`src/rtl/mpu_macros_pkg.sv`:
```
// rtl/mpu_macros_pkg.sv - shared MPU encodings, MAC addresses, sizes and frame constants
package mpu_macros_pkg;

    localparam int ACC_SIZE    = 24;
    localparam int MATRIX_SIZE = 10;

    localparam logic [47:0] MAC_HOST = 48'hDC0EA1F0573B;
    localparam logic [47:0] MAC_MPU  = 48'h5044332211EE;

    localparam logic [1:0] STREAM_NONE    = 2'd0;
    localparam logic [1:0] STREAM_DATA    = 2'd1;
    localparam logic [1:0] STREAM_ERR_DIM = 2'd2;
    localparam logic [1:0] STREAM_ERR_CMD = 2'd3;

    localparam logic [2:0] FRAME_NONE    = 3'b000;
    localparam logic [2:0] FRAME_DATA    = 3'b001;
    localparam logic [2:0] FRAME_ERR_CMD = 3'b010;
    localparam logic [2:0] FRAME_ERR_DIM = 3'b011;

    localparam int FRAME_HDR_LEN = 15;
    localparam int FRAME_MIN_LEN = 60;

    function automatic logic [2:0] stream_to_frame(input logic [1:0] stream_type);
        case (stream_type)
            STREAM_DATA:    return FRAME_DATA;
            STREAM_ERR_DIM: return FRAME_ERR_DIM;
            STREAM_ERR_CMD: return FRAME_ERR_CMD;
            default:        return FRAME_NONE;
        endcase
    endfunction

endpackage

```
`src/rtl/mpu_tx_serializer.sv`:
```
// rtl/mpu_tx_serializer.sv - result element to byte shift register, MSB byte first
module mpu_tx_serializer #(
    parameter int ACC_SIZE = 24
) (
    input  logic                clk,
    input  logic                rst,
    input  logic                fetch_en,
    input  logic                pop,
    input  logic                elem_valid,
    output logic                elem_ready,
    input  logic [ACC_SIZE-1:0] elem_data,
    output logic [7:0]          byte_data,
    output logic                byte_valid
);

    localparam int EL_BYTES = ACC_SIZE / 8;
    localparam int CW       = $clog2(EL_BYTES + 1);

    logic [ACC_SIZE-1:0] sr;
    logic [CW-1:0]       cnt;
    logic                empty;

    assign empty      = (cnt == '0);
    assign elem_ready = fetch_en && (empty || ((cnt == CW'(1)) && pop));
    // When empty, the incoming element's MSB bypasses the register so the stream has no gap.
    assign byte_valid = !empty || (fetch_en && elem_valid);
    assign byte_data  = empty ? elem_data[ACC_SIZE-1 -: 8] : sr[ACC_SIZE-1 -: 8];

    always_ff @(posedge clk) begin
        if (rst) begin
            sr  <= '0;
            cnt <= '0;
        end else if (elem_valid && elem_ready) begin
            if (empty && pop) begin
                sr  <= elem_data << 8;
                cnt <= CW'(EL_BYTES - 1);
            end else begin
                sr  <= elem_data;
                cnt <= CW'(EL_BYTES);
            end
        end else if (pop && !empty) begin
            sr  <= sr << 8;
            cnt <= cnt - CW'(1);
        end
    end

endmodule

```
`src/rtl/mpu_frame_tx.sv`:
```
// rtl/mpu_frame_tx.sv - MPU-to-host result frame transmitter; MPU_FRAME_PAD_EN pads frames to 60 bytes
module mpu_frame_tx #(
    parameter int          ACC_SIZE    = mpu_macros_pkg::ACC_SIZE,
    parameter int          MATRIX_SIZE = mpu_macros_pkg::MATRIX_SIZE,
    parameter logic [47:0] MAC_DST     = mpu_macros_pkg::MAC_HOST,
    parameter logic [47:0] MAC_SRC     = mpu_macros_pkg::MAC_MPU
) (
    input  logic                clk,
    input  logic                rst,
    input  logic                hdr_valid,
    output logic                hdr_ready,
    input  logic [1:0]          hdr_type,
    input  logic [7:0]          hdr_rows,
    input  logic [7:0]          hdr_cols,
    input  logic                elem_valid,
    output logic                elem_ready,
    input  logic [ACC_SIZE-1:0] elem_data,
    output logic [7:0]          tx_data,
    output logic                tx_valid,
    input  logic                tx_ready,
    output logic                tx_last,
    output logic                busy
);
    import mpu_macros_pkg::*;

    localparam int EL_BYTES = ACC_SIZE / 8;

    localparam logic [1:0] S_IDLE    = 2'd0;
    localparam logic [1:0] S_HEADER  = 2'd1;
    localparam logic [1:0] S_PAYLOAD = 2'd2;
`ifdef MPU_FRAME_PAD_EN
    localparam logic [1:0] S_PAD     = 2'd3;
`endif

    logic [1:0]   state;
    logic [15:0]  byte_cnt, data_len, frame_len;
    logic [2:0]   ftype;
    logic [7:0]   rows_q, cols_q, elem_cnt, elem_last;
    logic         elems_done, armed;

    logic         load, last_byte, hdr_accept, dims_ok, new_data;
    logic [2:0]   new_type;
    logic [15:0]  n_elems, new_len;
    logic [119:0] hdr_vec, hdr_shift;
    logic [7:0]   src_byte, ser_byte;
    logic         src_valid, ser_valid;

    assign load       = !tx_valid || tx_ready;
    assign last_byte  = (byte_cnt == frame_len - 16'd1);
    // armed keeps hdr_ready low in the cycles where reset is held.
    assign hdr_ready  = armed && (state == S_IDLE) && !tx_valid;
    assign hdr_accept = hdr_valid && hdr_ready;
    assign busy       = (state != S_IDLE) || tx_valid;

    assign dims_ok  = (hdr_rows != 8'd0) && (hdr_rows <= 8'(MATRIX_SIZE)) &&
                      (hdr_cols != 8'd0) && (hdr_cols <= 8'(MATRIX_SIZE));
    assign new_type = (stream_to_frame(hdr_type) == FRAME_DATA && !dims_ok) ? FRAME_ERR_DIM
                                                                           : stream_to_frame(hdr_type);
    assign new_data = (new_type == FRAME_DATA);
    assign n_elems  = 16'(hdr_rows) * 16'(hdr_cols);
    assign new_len  = 16'(FRAME_HDR_LEN) + (new_data ? n_elems * 16'(EL_BYTES) : 16'd0);

    assign hdr_vec   = {MAC_DST, MAC_SRC, 5'b00000, ftype, rows_q, cols_q};
    assign hdr_shift = hdr_vec << {byte_cnt[3:0], 3'b000};

    always_comb begin
        src_valid = 1'b0;
        src_byte  = 8'h00;
        case (state)
            S_HEADER: begin
                src_valid = 1'b1;
                src_byte  = hdr_shift[119:112];
            end
            S_PAYLOAD: begin
                src_valid = ser_valid;
                src_byte  = ser_byte;
            end
`ifdef MPU_FRAME_PAD_EN
            S_PAD: src_valid = 1'b1;
`endif
            default: ;
        endcase
    end

    mpu_tx_serializer #(.ACC_SIZE(ACC_SIZE)) u_ser (
        .clk        (clk),
        .rst        (rst),
        .fetch_en   ((state == S_PAYLOAD) && !elems_done),
        .pop        ((state == S_PAYLOAD) && load),
        .elem_valid (elem_valid),
        .elem_ready (elem_ready),
        .elem_data  (elem_data),
        .byte_data  (ser_byte),
        .byte_valid (ser_valid)
    );

`ifndef MPU_FRAME_PAD_EN
    assign frame_len = data_len;
`endif

    always_ff @(posedge clk) begin
        if (rst) begin
            state      <= S_IDLE;
            byte_cnt   <= '0;
            data_len   <= '0;
            ftype      <= '0;
            rows_q     <= '0;
            cols_q     <= '0;
            elem_cnt   <= '0;
            elem_last  <= '0;
            elems_done <= 1'b0;
            armed      <= 1'b0;
            tx_valid   <= 1'b0;
            tx_data    <= '0;
            tx_last    <= 1'b0;
`ifdef MPU_FRAME_PAD_EN
            frame_len  <= '0;
`endif
        end else begin
            armed <= 1'b1;
            if (elem_valid && elem_ready) begin
                if (elem_cnt == elem_last) elems_done <= 1'b1;
                else                       elem_cnt   <= elem_cnt + 8'd1;
            end
            if (load) begin
                if (src_valid) begin
                    tx_data  <= src_byte;
                    tx_valid <= 1'b1;
                    tx_last  <= last_byte;
                    byte_cnt <= byte_cnt + 16'd1;
                end else begin
                    tx_valid <= 1'b0;
                    tx_last  <= 1'b0;
                end
            end
            if (load && src_valid) begin
                if (last_byte) begin
                    state <= S_IDLE;
                end else if (state == S_HEADER && byte_cnt == 16'(FRAME_HDR_LEN - 1)) begin
`ifdef MPU_FRAME_PAD_EN
                    state <= (ftype == FRAME_DATA) ? S_PAYLOAD : S_PAD;
                end else if (state == S_PAYLOAD && byte_cnt == data_len - 16'd1) begin
                    state <= S_PAD;
`else
                    state <= S_PAYLOAD;
`endif
                end
            end
            if (hdr_accept && hdr_type != STREAM_NONE) begin
                ftype      <= new_type;
                rows_q     <= new_data ? hdr_rows : 8'd0;
                cols_q     <= new_data ? hdr_cols : 8'd0;
                data_len   <= new_len;
`ifdef MPU_FRAME_PAD_EN
                frame_len  <= (new_len < 16'(FRAME_MIN_LEN)) ? 16'(FRAME_MIN_LEN) : new_len;
`endif
                elem_last  <= 8'(n_elems - 16'd1);
                elem_cnt   <= '0;
                elems_done <= 1'b0;
                byte_cnt   <= '0;
                state      <= S_HEADER;
            end
        end
    end

endmodule

```
`config.mk`:
```
export PLATFORM = ihp-sg13g2
export DESIGN_NAME = mpu_frame_tx
export DESIGN_NICKNAME = d
export VERILOG_FILES = /design/src/rtl/mpu_macros_pkg.sv /design/src/rtl/mpu_tx_serializer.sv /design/src/rtl/mpu_frame_tx.sv
export SDC_FILE = /design/constraint.sdc
export NUM_CORES = 1
export LEC_CHECK = 0
export BUFFER_PORTS_ARGS = -buffer_cell sg13g2_buf_2
export CAP_MARGIN = 40
export CORE_AREA = 22 22 174 177
export DETAILED_ROUTE_END_ITERATION = 10
export DIE_AREA = 0 0 196 199
export PLACE_DENSITY_LB_ADDON = 0.25
export SETUP_SLACK_MARGIN = 0.5
export SLEW_MARGIN = 20
export SYNTH_ARGS = -nofsm -noshare
export SYNTH_HDL_FRONTEND = slang
export SYNTH_SLANG_ARGS = --single-unit
```
`constraint.sdc`:
```
create_clock -name clk -period 2 [get_ports clk]
set_clock_uncertainty 0.1 [all_clocks]
set_input_delay 0.2 -clock clk [delete_from_list [all_inputs] [get_ports clk]]
set_output_delay 0.2 -clock clk [all_outputs]
set_load 0.005 [all_outputs]
```
==> impl_results.md, run 1 <==
- First-pass GRT wire length: 44.0 mm
- Dominant cells by area after synthesis: dfrbpq_1 36%, xnor2_1 7.1%, nand2_1 6.7%
- Num CTS Buffers: 17
- N_diodes: 0
- CTS tree: done
- All-Layer GR Usage: 9.48%
- Synth warn: 1
- Starting DRT DRC Count: 563
- Status: finished with violations
- CP Class: in -> reg
- Buffers on Ports: 59
- Commonest non-fill, non-tap cell in the layout: buf_1
- Die area: 39,000 um2
- Max-cap violation count: 0
- Detailed Route WL: 29.9 mm
- Setup total negative slack: 0 ps
- Avg Inst Size Synth: between 10 and 15 um2
- Core area: 22,900 um2
- RSZ-0062 raised after global routing: yes
- GPL Wtd Cong: 0.531
- Layout overhead on the synthesized area: 38.9%
- Starting Density: between 50% and 60%
- Arr. time, crit path: 2000 ps
- Fmax: 519 MHz
- Max-fanout violation count: 1
- Worst-path clk slew: ~30 ps
- Largest net degree at the start of global routing: 17
- Clock root cell: buf_8
- Sequential area share after synthesis: a little over a third
- Yosys reg bits: 91
- Row cnt: 40
- Worst-skew pair later-pin latency: 300 ps
- DR pass1 iterations: 5
- Share of layout cells above drive strength 1: 20.1%
- Width of the die: 196 um
- Post-route minimum period: about 1900 ps
- Tap Count: 0
- Part of the cycle the worst path needs: 96.3%
- CTS Sinks: 91
- Initial antenna violation count: 0
- Total gr overflow: 0
- Residual DRC count: 0
- Leakage power: 487 nW
- Measured slew at the worst slew-check pin: 237 ps
- Worst slew margin: 90.6%
- Vias in the first global route: 7,218
- Distinct cells, synth: 34
- Maximum fanout along the worst path: 7
- Vias: 7,605
- Post-synth top flop: dfrbpq_1
- Ports: 60
- DRT antenna net count: 0
- Nature of the critical path endpoint: flip-flop
- Worst Path Required: between 2000 and 2500 ps
- Final Max Slew Viols: 0
- PD cells: 325 nW/um2
- Hold WC Path Type: in -> reg
- Hold_ws: 80.5 ps
- Setup violators final: 0
- Post-synth top area share: 35.6%
- # fillers: 963
- CTS Buffer Depth: 2
- Peak VDD IR: 8.39 mV
- Die span in y: 199 um
- Cell count after synthesis: 907
- H-tree depth: 4
- Drt wl/cell: 23.1 um
- Total power: 5.66 mW
- Detail Placement HPWL: 19.9 mm
- Final hold vios: 0
- Crit path launch type: input port
- Failing checks: max-fanout violations
- DR vias/cell: 5.86
- Commonest cells after routing, fill and taps aside: 207 x buf_1, 94 x nand2_1, 94 x buf_2, 91 x tiehi, 86 x nor2_1
- Fin nets: 1,342
- Mapped Area: roughly 13,000 um2
- Cell taking the most area after synthesis: dfrbpq_1
layer usage:
| metal | wire (um) | track usage [%] |
|---|---|---|
| Metal5 | 50 | 0 |
| Metal3 | 12000 | 14.0 |
| Metal2 | 15900 | 25.0 |
| Metal4 | 1990 | 0.289 |
path summary, 6_finish.rpt:
kind,start,to,slack [ps],depth (start not counted)
worst max-delay path,hdr_rows[1],data_len[4],70,18
worst min-delay path,hdr_rows[3],rows_q[3],80,4
worst max register to register,data_len[0],tx_last,340,11
worst min register to register,u_ser.sr[4],u_ser.sr[4],200,2
sequential cells by signal, indices dropped and copies added, names as in the netlist, 4 cells and up:
signal	flops
byte_cnt	16
cols_q	4
data_len	9
elem_cnt	8
elem_last	8
rows_q	4
tx_data	8
u_ser.sr	24
critical path: stages:
cell and delay [ps]:
buf_16 60, buf_4 100, nand2_2 60, o21ai_1 170, nand2_2 110, nor3_1 130, a221oi_1 120, xor2_1 160
buf_2 130, xnor2_1 110, nand2_1 110, buf_1 100, buf_1 80, buf_1 70, xnor2_1 100, nor2_1 70
a21oi_1 40, nor2_1 60
cell usage after synthesis (13+ instances only):
library cell / number
nand3_1: 29
xor2_1: 33
nor2b_1: 19
o21ai_1: 51
mux2_1: 31
nor3_1: 25
nand2_1: 116
inv_1: 29
nor4_1: 18
dfrbpq_1: 91
nand2b_1: 15
a21oi_1: 92
a22oi_1: 25
buf_2: 13
and2_1: 21
xnor2_1: 61
buf_1: 49
nor2_1: 98
final cells by class:
class	instances	area (um2)	area share [%]
multi-input cells	706	7560	43.4
flip-flops and latches	91	4470	25.7
repair buffers	358	3780	21.7
clock buffers	17	749	4.30
tie cells	91	660	3.79
inverters	30	171	0.979
clock inverters	5	27.2	0.156
power breakdown:
part	total, mW	switching, mW	internal (mW)
Sequential	2.53	0.0188	2.52
Clock	1.77	0.564	1.20
Combinational	1.36	0.676	0.685
Total	5.66	1.26	4.40
what timing repair did:
item	4_1_cts	5_1_grt
hold buffers	9	0
endpoints found under the setup margin	71	71
hold endpoints to repair	8	0
gates resized for setup	114	86
setup buffers	69	40
pin swaps	72	81
per-stage QoR:
stage,instances,setup slack [ps],area (um2),util [%]
CTS,1258,205,16500,72.0
floorplan,997,-82.3,13400,-
global placement,1158,-223,14500,63.0
finish,1298,73.2,17400,75.9
global route,1298,-80.7,17400,75.9
detailed placement,1158,-283,14500,63.0
logic make-up after synthesis:
group | Yosys count | share of synthesized area (%)
compound gates | 188 | 14.7
buf+inv | 109 | 7.43
xor+xnor | 94 | 10.9
other cells | 1 | 0.0579
mux | 32 | 4.79
flops | 91 | 35.6
simple gates | 392 | 26.6
No activity file was read; power rests on OpenSTA's default activity.
==> inputs of run 2 (changes only) <==
CELL_PAD_IN_SITES_DETAIL_PLACEMENT = 1   (was default)
CELL_PAD_IN_SITES_GLOBAL_PLACEMENT = 2   (was default)
CORE_AREA = 22 22 213 216   (was 22 22 174 177)
DIE_AREA = 0 0 235 238   (was 0 0 196 199)
==> impl_results.md, run 2 (synthesis gave the netlist of run 1 again) <==
- Fin worst setup slack: 53.0 ps (-20.2 ps)
- Number of flip-flops under the largest register name: 24 (unchanged)
- Core area: 36,700 um2 (+60%)
- Post-route Metal2 wirelength: 17.4 mm (+9.0%)
- PD cells: 325 nW/um2 (-0.14%)
- Max-fanout violation count: 1 (unchanged)
- Cell count along the critical path: 16 (-2)
- CP Class: in -> reg
- Arr. time, crit path: 2040 ps (+40 ps)
- Hold-critical path depth: 3 (-1)
- DR vias/cell: 5.39 (-8.0%)
- Commonest cells after routing, fill and taps aside: 213 x buf_1, 111 x buf_2, 98 x nand2_1, 91 x tiehi, 86 x nor2_1
- Pre-CTS setup slack: -287 ps (-4.30 ps)
- CP bufs+invs: 5 (-1)
- Commonest non-fill, non-tap cell in the layout: buf_1
- Failing checks: max-fanout violations
- CP top delay family: XOR/XNOR gates
- Placed cell count: 1,183 (+2.2%)
- Ports: 60 (unchanged)
- Largest net degree at the start of global routing: 17 (unchanged)
- Hold WC Path Type: in -> reg
- Initial antenna violation count: 0 (unchanged)
- N_diodes: 0 (unchanged)
- Layout overhead on the synthesized area: 37.1%
- R2R cell count: 11 (unchanged)
- Maximum fanout along the worst path: 6 (-1)
- Drt wl/cell: 23.5 um (+1.8%)
- CTS Buffer Depth: 2 (unchanged)
- Worst path slowest cell: xor2_1
- Setup violators final: 0 (unchanged)
- Leakage power: 1190 nW (+150%)
- Num CTS Buffers: 17 (unchanged)
- WL Metal3: 13.0 mm (+8.6%)
- Non-Filler Instances: 1,306 (+0.62%)
- Die area: 55,900 um2 (+43%)
- Max-cap violation count: 0 (unchanged)
- Worst-path cell chain: buf_2 -> buf_4 -> buf_2 -> and3_1 -> a22oi_1 -> o21ai_1 -> xor2_1 -> nor4_2 -> nor4_2 -> xor2_1 -> xor2_1 -> xnor2_1 -> buf_2 -> buf_1 -> a21o_1 -> a21o_1
- Clock root cell: buf_8
- Worst-skew pair later-pin latency: 310 ps (about the same)
- Total gr overflow: 0 (unchanged)
- Status: finished with violations
- Crit path launch type: input port
- Die span in y: 238 um (+20%)
- Worst Path Required: 2090 ps (+20 ps)
- Worst-path clk slew: 30 ps (about the same)
- Measured slew at the worst slew-check pin: 354 ps (+117 ps)
- H-tree depth: 4 (unchanged)
- Starting Density: 34.1% (-21 points)
- Detailed Route WL: 30.6 mm (+2.4%)
- DRT antenna net count: 0 (unchanged)
- Final Max Slew Viols: 0 (unchanged)
- RSZ-0062 raised after global routing: yes
- Vias in the first global route: 7,544 (+4.5%)
- Vias: 7,037 (-7.5%)
- Row cnt: 51 (+28%)
- CTS tree: done
- Total power: 5.58 mW (-1.5%)
- All-Layer GR Usage: 7.18% (-2.3 points)
- First-pass GRT wire length: 47.5 mm (+7.8%)
- Post-route minimum period: 1950 ps (+20.2 ps)
- Buffers on Ports: 59 (unchanged)
- Starting DRT DRC Count: 293 (-48%)
- Final hold vios: 0 (unchanged)
- Uppermost layer routed: Metal4
- WL Metal4: 291 um (-85%)
- Tap Count: 0 (unchanged)
- Final core utilization: 46.8% (-29 points)
- Setup total negative slack: 0 ps (unchanged)
- DR pass1 iterations: 4 (-1)
- Nature of the critical path endpoint: flip-flop
- # fillers: 2,683 (+180%)
- Detail Placement HPWL: 23.7 mm (+19%)
- Max incr delay on CP: 230 ps (+60 ps)
- Top flop regs: u_ser.sr (24), byte_cnt (16), data_len (9)
- Peak VDD IR: 7.93 mV (-5.5%)
- Residual DRC count: 0 (unchanged)
- Hold_ws: 75.7 ps (-4.84 ps)
- Post-route cell area: 17,200 um2 (-1.3%)
- Part of the cycle the worst path needs: 97.3% (+1.0 points)
- GPL Wtd Cong: 0.486 (-8.6%)
- Placed inst area: 14,600 um2 (+1.3%)
- Share of layout cells above drive strength 1: 20.1% (+0.030 points)
- Width of the die: 235 um (+20%)
- Largest reg by FF count: u_ser.sr
- Fin nets: 1,350 (+0.60%)
- Fmax: 514 MHz (-1.0%)
- CTS Sinks: 91 (unchanged)
- Worst slew margin: 85.9% (-4.7 points)
[run 2: timing repair]
| item | 4_1_cts | 5_1_grt |
|---|---|---|
| gates resized for setup | 70 | 98 |
| endpoints found under the hold margin | 8 | 0 |
| setup endpoints to repair | 78 | 73 |
| setup buffers | 50 | 43 |
| pin swaps | 67 | 65 |
| hold buffers | 8 | 0 |
[run 2: power breakdown]
group          switching (mW)  internal, mW
logic                   0.637         0.625
registers              0.0164          2.52
clock network           0.581          1.21
[run 2: final timing paths]
path | from | endpoint | slack, ps
max | hdr_rows[1] | data_len[7] | 50
min | hdr_type[1] | ftype[0] | 80
max reg2reg | elems_done | byte_cnt[13] | 330
min reg2reg | u_ser.sr[6] | u_ser.sr[6] | 200
[run 2: cell type report]
class                           instances  area [um2]  share of cell area (%)
Timing Repair Buffer                  366        3550                    20.7
Tie cell                               91         660                    3.84
Multi-Input combinational cell        706        7550                    43.9
Sequential cell                        91        4470                    26.0
Clock buffer                           17         749                    4.36
Inverter                               30         167                   0.971
Clock inverter                          5        27.2                   0.158
[run 2: tightest hold or removal path, stage by stage]
cell      delay, ps
buf_2            70
and2_1           90
a221oi_1         80
[run 2: layer usage]
metal / up-vias / global-route usage [%]
Metal2: 3126 / 17.9
Metal5: - / 0
Metal4: 0 / 0
Metal3: 56 / 11.4
Metal1: 3855 / -
